<file path="src/rtl/pix_buf_arb.sv">
// -----------------------------------------------------------------------------
// pix_buf_arb
//   Round-robin arbiter giving NUM_REQ pixel-processing stages (intensity
//   gradient, edge thinning, edge tracking, rectify/clip) shared access to a
//   single-port pixel buffer. The grant is registered; the memory port is
//   muxed combinationally from the granted requester. A granted requester may
//   hold the grant with `lock` for at most MAX_LOCK consecutive access cycles
//   while someone else is waiting.
//
//   Optional feature: define PIX_BUF_ARB_GNT_CNT_EN to build a saturating
//   16-bit count of access cycles on gnt_cnt; otherwise gnt_cnt is tied to 0.
//
// Ports
//   clk        sole clock, posedge
//   rst        synchronous active-high reset
//   req        per-requester access request
//   lock       per-requester burst hold (only used for the current owner)
//   req_addr   flattened addresses, requester i at [i*ADDR_W +: ADDR_W]
//   req_we     per-requester write enable
//   req_wdata  flattened write data, requester i at [i*DATA_W +: DATA_W]
//   gnt        registered one-hot grant
//   rd_valid   one-cycle pulse, read data for that requester is on rd_data
//   rd_data    shared read data (mem_rdata passed straight through)
//   mem_en     pixel buffer enable
//   mem_we     pixel buffer write enable
//   mem_addr   pixel buffer address
//   mem_wdata  pixel buffer write data
//   mem_rdata  pixel buffer read data, one cycle after the read
//   gnt_cnt    saturating access-cycle count (0 when the feature is off)
//
// State  | meaning
// -------+-----------------------------------------------
// S_IDLE | no grant outstanding, gnt == 0
// S_OWN  | exactly one requester holds the grant
// -----------------------------------------------------------------------------
module pix_buf_arb #(
    parameter int NUM_REQ  = 4,
    parameter int ADDR_W   = 16,
    parameter int DATA_W   = 8,
    parameter int MAX_LOCK = 16
) (
    input  logic                      clk,
    input  logic                      rst,
    input  logic [NUM_REQ-1:0]        req,
    input  logic [NUM_REQ-1:0]        lock,
    input  logic [NUM_REQ*ADDR_W-1:0] req_addr,
    input  logic [NUM_REQ-1:0]        req_we,
    input  logic [NUM_REQ*DATA_W-1:0] req_wdata,
    output logic [NUM_REQ-1:0]        gnt,
    output logic [NUM_REQ-1:0]        rd_valid,
    output logic [DATA_W-1:0]         rd_data,
    output logic                      mem_en,
    output logic                      mem_we,
    output logic [ADDR_W-1:0]         mem_addr,
    output logic [DATA_W-1:0]         mem_wdata,
    input  logic [DATA_W-1:0]         mem_rdata,
    output logic [15:0]               gnt_cnt
);

    localparam int IDX_W  = (NUM_REQ > 1) ? $clog2(NUM_REQ) : 1;
    localparam int LCNT_W = $clog2(MAX_LOCK + 1);

    typedef enum logic {
        S_IDLE = 1'b0,
        S_OWN  = 1'b1
    } state_t;

    state_t             state, state_nxt;
    logic [NUM_REQ-1:0] gnt_nxt;
    logic [NUM_REQ-1:0] win_onehot;
    logic [IDX_W-1:0]   rr_ptr, rr_ptr_nxt;
    logic [IDX_W-1:0]   owner;
    logic [IDX_W-1:0]   search_start;
    logic [IDX_W-1:0]   winner;
    logic [IDX_W-1:0]   idx;
    logic               win_found;
    logic               owner_req;
    logic               owner_lock;
    logic               acc;
    logic [LCNT_W-1:0]  lock_cnt, lock_cnt_nxt;

    function automatic logic [IDX_W-1:0] wrap_inc(input logic [IDX_W-1:0] i);
        if (i == IDX_W'(NUM_REQ - 1)) begin
            return '0;
        end
        return i + IDX_W'(1);
    endfunction

    // Owner index and its request/lock bits, decoded from the one-hot grant.
    always_comb begin
        owner      = '0;
        owner_req  = 1'b0;
        owner_lock = 1'b0;
        for (int i = 0; i < NUM_REQ; i++) begin
            if (gnt[i]) begin
                owner      = IDX_W'(i);
                owner_req  = req[i];
                owner_lock = lock[i];
            end
        end
    end

    assign acc = |(gnt & req);

    // Memory port: driven only in an access cycle, all zeros otherwise.
    always_comb begin
        mem_en    = 1'b0;
        mem_we    = 1'b0;
        mem_addr  = '0;
        mem_wdata = '0;
        for (int i = 0; i < NUM_REQ; i++) begin
            if (gnt[i] && req[i]) begin
                mem_en    = 1'b1;
                mem_we    = req_we[i];
                mem_addr  = req_addr[i*ADDR_W +: ADDR_W];
                mem_wdata = req_wdata[i*DATA_W +: DATA_W];
            end
        end
    end

    // Round-robin search. From IDLE it starts at rr_ptr; from OWN it starts
    // just past the owner, so the owner is the last candidate considered.
    always_comb begin
        search_start = (state == S_IDLE) ? rr_ptr : wrap_inc(owner);
        win_found    = 1'b0;
        winner       = '0;
        idx          = search_start;
        for (int k = 0; k < NUM_REQ; k++) begin
            if (!win_found && req[idx]) begin
                win_found = 1'b1;
                winner    = idx;
            end
            idx = wrap_inc(idx);
        end
        win_onehot = NUM_REQ'(1) << winner;
    end

    always_comb begin
        state_nxt    = state;
        gnt_nxt      = gnt;
        rr_ptr_nxt   = rr_ptr;
        lock_cnt_nxt = lock_cnt;
        case (state)
            S_IDLE: begin
                if (win_found) begin
                    state_nxt    = S_OWN;
                    gnt_nxt      = win_onehot;
                    rr_ptr_nxt   = wrap_inc(winner);
                    lock_cnt_nxt = '0;
                end
            end
            S_OWN: begin
                if (owner_req && owner_lock && (lock_cnt < LCNT_W'(MAX_LOCK - 1))) begin
                    lock_cnt_nxt = lock_cnt + LCNT_W'(1);
                end else begin
                    // Lock expired or released: re-arbitrate. A lone owner
                    // wins again, which restarts its lock window.
                    lock_cnt_nxt = '0;
                    if (win_found) begin
                        gnt_nxt    = win_onehot;
                        rr_ptr_nxt = wrap_inc(winner);
                    end else begin
                        state_nxt = S_IDLE;
                        gnt_nxt   = '0;
                    end
                end
            end
            default: begin
                state_nxt    = S_IDLE;
                gnt_nxt      = '0;
                lock_cnt_nxt = '0;
            end
        endcase
    end

    always_ff @(posedge clk) begin
        if (rst) begin
            state    <= S_IDLE;
            gnt      <= '0;
            rr_ptr   <= '0;
            lock_cnt <= '0;
            rd_valid <= '0;
        end else begin
            state    <= state_nxt;
            gnt      <= gnt_nxt;
            rr_ptr   <= rr_ptr_nxt;
            lock_cnt <= lock_cnt_nxt;
            rd_valid <= gnt & req & ~req_we;
        end
    end

    assign rd_data = mem_rdata;

`ifdef PIX_BUF_ARB_GNT_CNT_EN
    always_ff @(posedge clk) begin
        if (rst) begin
            gnt_cnt <= '0;
        end else if (acc && (gnt_cnt != 16'hFFFF)) begin
            gnt_cnt <= gnt_cnt + 16'd1;
        end
    end
`else
    assign gnt_cnt = '0;
`endif

endmodule

</file>
<file path="config.mk">
export PLATFORM = ihp-sg13g2
export DESIGN_NAME = pix_buf_arb
export DESIGN_NICKNAME = d
export VERILOG_FILES = /design/src/rtl/pix_buf_arb.sv
export SDC_FILE = /design/constraint.sdc
export NUM_CORES = 1
export LEC_CHECK = 0
export BUFFER_PORTS_ARGS = -buffer_cell sg13g2_buf_2
export CAP_MARGIN = 10
export CORE_MARGIN = 22
export CORE_UTILIZATION = 36
export CTS_CLUSTER_SIZE = 8
export DETAILED_ROUTE_END_ITERATION = 16
export PLACE_DENSITY_LB_ADDON = 0.1
export SLEW_MARGIN = 20
export SYNTH_ARGS = -nofsm -noshare
export SYNTH_HDL_FRONTEND = slang
export SYNTH_SLANG_ARGS = --single-unit
</file>
<file path="constraint.sdc">
create_clock -name clk -period 1.2 [get_ports clk]
set_input_delay 0.06 -clock clk [delete_from_list [all_inputs] [get_ports clk]]
set_output_delay 0.06 -clock clk [all_outputs]
set_load 0.02 [all_outputs]
</file>
== Word-level counts from Yosys, hierarchy flattened ==
Cells that the tools add are included.

* Add/subtract/negate cells: 6
* Order comparisons: 5
* Equal/unequal tests: 8
* Shift-type cells: 1
* Multiplexer cells: 78
* Bitwise logic cells: 4
* Reduce and logical (&&, ||, !) cells: 14

{| class="wikitable"
|+ Operators by type and width
! operator !! count
|-
| $mux 16 || 4
|-
| $mux 2 || 21
|-
| $mux 1 || 36
|-
| $mux 8 || 4
|-
| $lt 2x3->1 const B || 4
|-
| $mux 4 || 3
|-
| $add 2x1->2 const B || 5
|-
| $eq 2x2->1 const B || 5
|-
| $mux 5 || 2
|-
| $pmux 5 s2 || 1
|-
| $logic_and 1x1->1 || 9
|-
| $and 4x4->4 || 2
|-
| $bmux 1 s2 || 4
|-
| $pmux 4 s2 || 1
|-
| $add 5x1->5 const B || 1
|-
| $lt 5x4->1 const B || 1
|-
| $ne 2x2->1 const B || 2
|-
| $not 4->4 || 1
|-
| $pmux 2 s2 || 1
|-
| $shl 1x2->4 const A || 1
|-
| $logic_not 1->1 || 3
|-
| $reduce_and 3->1 || 1
|-
| $ne 2x1->1 const B || 1
|-
| $pmux 1 s2 || 1
|-
| 2 further kinds || 2
|}

* Register bits after elaboration: 16
* Input port bits: 118
* Output and inout port bits: 58
* Logic and storage cells: 121

== Depth between registers and ports, before layout ==
Gate-level depths: netlist (run 1).

* Word-level depth: 29
* Gate-level depth with buffers: 8
* Gate-level depth less buffers: 6

== Least setup slack after synthesis (run 1) ==
Ideal clock, no wire load.

* Kind: reg2reg
* Start: register gnt[1]
* End: register gnt[3]
* Library setup time: 0.126 ns
* Arrival: 0.991 ns
* Data required time: 1.074 ns
* Setup slack: 0.082 ns
* Cell stages (with the launch flop): 7
* Path buffers: 0
* Clock period less this slack: 1.118 ns
* Cells stage by stage: dfrbpq_1 or2_1 a21o_1 a221oi_1 and2_2 nand3_1 a21oi_1

* Word-level cells in the longest chain between the ends: 24
* Elaborated cells on any way between the ends: 58
* Classes of those cells: add/sub (4); eq/ne (6); shift (1); mux (38); reduce/logical (9)

{| class="wikitable"
|+ Ends and longest elaborated chain
! item !! RTL line !! source
|-
| start, declared || 49 || <nowiki>output logic [NUM_REQ-1:0] gnt,</nowiki>
|-
| start signal, assigned || 185 || <nowiki>gnt <= gnt_nxt;</nowiki>
|-
| branches (longest 24 deep; another with $add 2x1->2) || n/a ||
|}

Parallel ways; which one is timed is not known. The select of a mux whose other input is x is not followed.
A chain may end at the register's enable or synchronous reset.

== Worst setup path after layout (run 1) ==
* Start: register gnt[1]
* End: output port mem_addr[7]

* Word-level cells in the longest chain between the ends: 4

{| class="wikitable"
|+ Ends and longest elaborated chain
! item !! RTL line !! source
|-
| $logic_and 1x1->1 || 112 || <nowiki>if (gnt[i] && req[i]) begin</nowiki>
|-
| $mux 16 (3 in series) || 112 ||
|-
| end, declared || 54 || <nowiki>output logic [ADDR_W-1:0] mem_addr,</nowiki>
|}

No other way between the ends.

==> results_dict.tcl, run 1 <==
set metrics [dict create \
    place_area_sq_mm 0.004556 \
    syn-cell-area_sq_mm 0.003001 \
    cts_buffers 5 \
    outcome "completed" \
    dp_hpwl_um 10250 \
    rsz0062_at_grt "true" \
    place_inst 441 \
    hold_viol 0 \
    core_region_area_sq_mm 0.007929 \
    drt-total-wl_um 11880 \
    die_w_um 135.3 \
    cp.arrival_ps 1120 \
    post_drt_wl_per_cell_um 25.77 \
    required_ps 1140 \
    num_io_pins 176 \
    fin_nets 580 \
    die_y_um 135.3 \
    drv_slew 0 \
    fin_tns_setup_ps 0 \
    syn2layout_area_growth_pct 63.72 \
    fin_worst_skew_ps 6.365 \
    synth_common_cells "nand2_1, o21ai_1, buf_1, a22oi_1, dfrbpq_1" \
    critical_path_class "flip-flop to output pin" \
    synth_top_area_frac 0.2449 \
    gp_congestion 0.6067 \
    cts_tree "done" \
    synth_flop_cell "dfrbpq_1" \
    max_cap_viol_count 0 \
    clkLatencyLatePin_ps 190 \
    yosysUniqueCellTypes 28 \
    drv_fanout 0 \
    synth.most_common_cell "nand2_1" \
    vdd_drop_max_mv 3.904 \
    final_cell_count_no_fill 461 \
    ys.warnings.count 1 \
    initial_utilization 0.3785 \
    power_leakage_nw 216.7 \
    cts.path.max_buffers 2 \
    cp-start-kind "flip-flop" \
    min_period_ps 1184 \
    grt_max_degree 9 \
    drive_gt1_frac 0.4056 \
    antenna_found_initial 0 \
    fin_crit_sh 0.9870 \
    track_usage 0.08397 \
    drt_iter0_markers 91 \
    setup_viol 0 \
    endpoint_kind "output pin" \
    cts_root_buf "buf_4" \
    cts_sinks 15 \
    relSlewSlack 0.9318 \
    postSynthCellCount 275 \
    worst_pin_slew_ps 170.9 \
    rows 23 \
    powerDensity_mw_per_mm2 372.5 \
    yosysSeqAreaShare 0.2449 \
    stdcell_area_sq_mm 0.004913 \
    ctsHoldBuffers 0 \
    drc 0 \
    die_area_sq_mm 0.01831 \
    num_vias 2437 \
    fmaxAchievable_mhz 844.3 \
    via_per_inst 5.286 \
    crit_path_top_delay_cell "dfrbpq_2" \
    yosysTopAreaCell "dfrbpq_1" \
    ant_nets 0 \
    overflow 0 \
    syn_avg_cell_area_sq_um 10.91 \
    yosys-top-cells-area "dfrbpq_1, o21ai_1, nand2_1" \
    htree_levels 2 \
    final_util 0.6197 \
    numPortBuffers 143 \
    grt_pass1_wl_um 16450 \
    worstHoldPathType "input pin to flip-flop" \
    ys_ff_latch 15 \
    grt_pass1_vias 2329 \
    firstDrtPassIters 4 \
    worstPathMaxFanout 8 \
    max_stage_delay_ps 210 \
    insertedDiodeCount 0 \
    nWellTaps 0 \
    clkTransAtPathRegs_ps 40 \
    cp_cell_sequence "and2_2 -> nor2_2 -> buf_8 -> buf_8 -> a22oi_1 -> nand2_1 -> o21ai_1 -> o21ai_1 -> buf_2" \
]
worst max-delay path: cells and delay by family (launching register included):
family / cells / cell delay [ps]
buf+inv: 3 / 270
flops: 1 / 210
simple gates: 3 / 240
compound gates: 3 / 210
layout make-up:
type                            count  area [sq um]
Fill cell                         478          3016
Clock inverter                      1         5.443
Timing Repair Buffer              194          1916
Multi-Input combinational cell    212          1936
Tie cell                           31         225.0
Inverter                            3         16.33
Clock buffer                        5         72.58
Sequential cell                    15         742.1
layer usage:
layer	routed length [um]	up-vias	track usage	part of all wire
Metal1	-	1298	-	-
Metal2	6585	1076	0.2193	0.55
Metal3	5002	63	0.1274	0.42
Metal4	292	0	0.001054	0.025
Metal5	0	-	0	0
logic make-up after synthesis:
logic type	after synthesis	share of synthesized area
and+or+nand+nor	109	0.2994
AOI/OAI and AO/OA	102	0.3341
xor gates and xnor gates	1	0.004838
DFF	15	0.2449
buffers and inverters	46	0.1119
other	2	0.004838
flip-flops by register name, indices dropped and copies added (netlist names):
name,flops
gnt,4
state,1
rr_ptr,2
rd_valid,4
lock_cnt,4
stage by stage:
| step | hold WS [ps] | power, mW | worst slack [ps] |
|---|---|---|---|
| after floorplan | 117.9 | 1.155 | 82.46 |
| after global placement | 120.1 | 1.463 | 78.09 |
| after detailed placement | 120.1 | 1.471 | 20.05 |
| after CTS | 2.745 | 1.783 | 6.092 |
| after global routing | 2.177 | 1.922 | -67.37 |
| final | 8.974 | 1.830 | 15.55 |
final timing paths:
check / start / endpoint / slack [ps] / cells after the start
hold / removal: req_we[0] / rd_valid[0]$_SDFF_PP0_ / 9 / 2
setup reg to reg: gnt[2]$_SDFFE_PP0P_ / gnt[1]$_SDFFE_PP0P_ / 40 / 6
hold reg to reg: lock_cnt[2]$_SDFFE_PP0P_ / lock_cnt[2]$_SDFFE_PP0P_ / 320 / 2
setup / recovery: gnt[1]$_SDFFE_PP0P_ / mem_addr[7] / 20 / 9
cells in the final DEF, fill, tap and decap left out, drive strengths merged, types with 2 or more instances in the layout:
master | Yosys | final
dfrbpq | 15 | 15
a21oi | 13 | 13
tielo | 1 | 16
or2 | 2 | 2
a22oi | 27 | 27
nor2b | 9 | 9
inv | 3 | 4
and2 | 4 | 4
nor2 | 6 | 6
tiehi | 1 | 15
a221oi | 4 | 4
nand3 | 5 | 5
nor3 | 7 | 7
nand2 | 63 | 63
buf | 43 | 199
nand2b | 6 | 6
nand3b | 3 | 3
a21o | 2 | 2
o21ai | 56 | 56
power by group:
part	total, mW	internal [mW]	switching, mW
combinational	0.799	0.378	0.422
clock	0.286	0.155	0.131
sequential	0.745	0.723	0.0219
total	1.83	1.26	0.575
what timing repair did:
item                                    CTS  global route
endpoints found under the setup margin   25            35
setup buffers                             3            12
resized for setup                        17            18
pin swaps                                 1            42
(Power assumes the default switching activity.)
==> run 2, diff against run 1 <==
--- a/config.mk
+++ b/config.mk
@@ -5,6 +5,7 @@
 export SDC_FILE = /design/constraint.sdc
 export NUM_CORES = 1
 export LEC_CHECK = 0
+export ABC_AREA = 1
 export BUFFER_PORTS_ARGS = -buffer_cell sg13g2_buf_2
 export CAP_MARGIN = 10
 export CORE_MARGIN = 22
==> results_dict.tcl, run 2 <==
set metrics [dict create \
    post_drt_wl_per_cell_um 24.88 \
    outcome "finished, violations left" \
    hold_viol 0 \
    cp_cell_sequence "inv_4 -> nor2_2 -> nand2_2 -> nand2_2 -> nand2_2 -> nand2_2 -> nor2_2 -> nor2b_2 -> nand2_2 -> inv_4 -> nor2_2 -> nor2b_2 -> nand3_1 -> o21ai_1" \
    initial_utilization 0.3735 \
    synth_top_area_frac 0.2329 \
    grt_pass1_vias 2619 \
    cts.path.max_buffers 2 \
    ys.warnings.count 1 \
    postSynthCellCount 291 \
    top_regs "gnt (4), lock_cnt (4), rd_valid (4)" \
    muxShareOfSynthArea 0 \
    drt-total-wl_um 12940 \
    hold_depth 2 \
    place_area_sq_mm 0.004843 \
    ys_ff_latch 15 \
    endpoint_kind "flip-flop" \
    fmaxAchievable_mhz 746.8 \
    hp-start "req_we[0]" \
    cts_buffers 5 \
    num_vias 2684 \
    powerDensity_mw_per_mm2 670.0 \
    crit_path_top_delay_cell "dfrbpq_2" \
    hold_ws_ps 11.62 \
    required_ps 1260 \
    worst_path_most_repeated_cell "nand2_2" \
    yosysSeqAreaShare 0.2329 \
    power_leakage_nw 211.7 \
    fin_worst_skew_ps 1.797 \
    drive_gt1_frac 0.4769 \
    dp_hpwl_um 10940 \
    yosys-top-cells-area "dfrbpq_1, o21ai_1, nand2_1" \
    synth.most_common_cell "o21ai_1" \
    nWellTaps 0 \
    synth-compound-area-share 0.3134 \
    worstHoldPathType "input pin to flip-flop" \
    gp_congestion 0.6564 \
    grt_max_degree 9 \
    r2r_cells 14 \
    drc 0 \
    clkTransAtPathRegs_ps 40 \
    numPortBuffers 143 \
    cts_sinks 15 \
    core_region_area_sq_mm 0.008448 \
    synthXorXnorAreaFrac 0.004600 \
    synth_comb_area_leader "compound AO/OA/AOI/OAI gates" \
    insertedDiodeCount 0 \
    worst_pin_slew_ps 147.1 \
    syn-cell-area_sq_mm 0.003155 \
    drv_slew 0 \
    grt_pass1_wl_um 18580 \
    worst_slack_ps -139.0 \
    cp-start-kind "flip-flop" \
    syn2layout_area_growth_pct 76.60 \
    critical_path_class "flip-flop to flip-flop" \
    max_stage_delay_ps 200 \
    worstPathMaxFanout 6 \
    reg2reg_setup_slack_ps -140 \
    num_io_pins 176 \
    r2r-start "state$_SDFF_PP0_" \
    rows 24 \
    htree_levels 2 \
    stdcell_area_sq_mm 0.005572 \
    die_w_um 137.6 \
    syn_avg_cell_area_sq_um 10.84 \
    antenna_found_initial 0 \
    die_y_um 137.6 \
    min_period_ps 1339 \
    synth_flop_cell "dfrbpq_1" \
    track_usage 0.08746 \
    layout_commonest_cell "buf_2" \
    max_cap_viol_count 0 \
    layout_common_cells "buf_2, o21ai_1, buf_1, nand2_1, nand2_2" \
    hold_end "rd_valid[0]$_SDFF_PP0_" \
    rr_endpoint "gnt[3]$_SDFFE_PP0P_" \
    vdd_drop_max_mv 21.91 \
    via_per_inst 5.162 \
    violations "negative setup slack" \
    drt_iter0_markers 113 \
    synth_common_cells "o21ai_1, nand2_1, buf_1, a221oi_1, inv_1" \
    synth-simple-area-share 0.3100 \
    cts_tree "done" \
    overflow 0 \
    relSlewSlack 0.9414 \
    clkLatencyLatePin_ps 180 \
    die_area_sq_mm 0.01894 \
    fillers 507 \
    ant_nets 0 \
    setup_viol 32 \
    fin_nets 637 \
    fin_crit_sh 1.116 \
    rsz0062_at_grt "true" \
    firstDrtPassIters 4 \
    yosysTopAreaCell "dfrbpq_1" \
    cp.arrival_ps 1400 \
    yosysUniqueCellTypes 23 \
    drv_fanout 0 \
    cts_root_buf "buf_4" \
]
run 2: power breakdown:
part	total (mW)	switching [mW]	internal (mW)
logic	2.57	1.46	1.12
registers	0.856	0.0428	0.813
clock network	0.304	0.130	0.174
total	3.73	1.63	2.10
run 2: kinds of logic after synthesis:
kind of cell | count (synthesis)
xor gates and xnor gates | 1
other | 2
buffers and inverters | 62
AOI/OAI and AO/OA | 95
and+or+nand+nor | 116
DFF | 15
run 2: repair_timing:
action | CTS | global route
gates resized for setup | 33 | 50
hold endpoints to repair | 2 | 0
hold buffers | 2 | 0
endpoints found under the setup margin | 35 | 35
pin swaps | 12 | 18
setup buffers | 12 | 16
gates cloned | 0 | 0
run 2: cell type report:
class | count | area (sq um) | share of cell area
Multi-Input combinational cell | 212 | 2110 | 0.3787
Clock inverter | 1 | 5.443 | 0.0009769
Sequential cell | 15 | 742.1 | 0.1332
Tie cell | 31 | 225.0 | 0.04038
Clock buffer | 7 | 87.09 | 0.01563
Timing Repair Buffer | 230 | 2237 | 0.4015
Inverter | 24 | 165.1 | 0.02963
run 2: layer usage:
layer | GRT usage | routed length (um) | vias up
Metal4 | 0 | 204 | 2
Metal5 | 0 | 24 | -
Metal3 | 0.1494 | 6026 | 59
Metal1 | - | - | 1422
Metal2 | 0.2070 | 6682 | 1201
run 2: stage by stage:
stage               worst slack, ps  total power [mW]  std cells  TNS (ps)    util
floorplan                    -25.54             2.207        320    -37.23       -
global placement             -82.67             3.017        483    -401.6  0.5732
detailed placement           -148.9             3.038        483    -773.7  0.5732
CTS                          -104.9             3.490        505     -1413  0.6125
global route                 -240.2             4.012        520     -5400  0.6596
finish                       -139.0             3.733        520     -2364  0.6596
run 2: worst max path at each step:
| stage | startpoint | to | cells past startpoint |
|---|---|---|---|
| floorplan | state$_SDFF_PP0_ | gnt[3]$_SDFFE_PP0P_ | 14 |
| global placement | state$_SDFF_PP0_ | gnt[3]$_SDFFE_PP0P_ | 14 |
| detailed placement | state$_SDFF_PP0_ | gnt[3]$_SDFFE_PP0P_ | 14 |
| CTS | gnt[1]$_SDFFE_PP0P_ | gnt[3]$_SDFFE_PP0P_ | 12 |
| global route | state$_SDFF_PP0_ | gnt[0]$_SDFFE_PP0P_ | 13 |
| finish | state$_SDFF_PP0_ | gnt[3]$_SDFFE_PP0P_ | 14 |
run 2: critical path: cells and delay by family, from the launching register on:
family / cells / cell delay (ps)
AOI/OAI and AO/OA: 1 / 50
DFF: 1 / 200
and+or+nand+nor: 11 / 860
buffers and inverters: 2 / 80
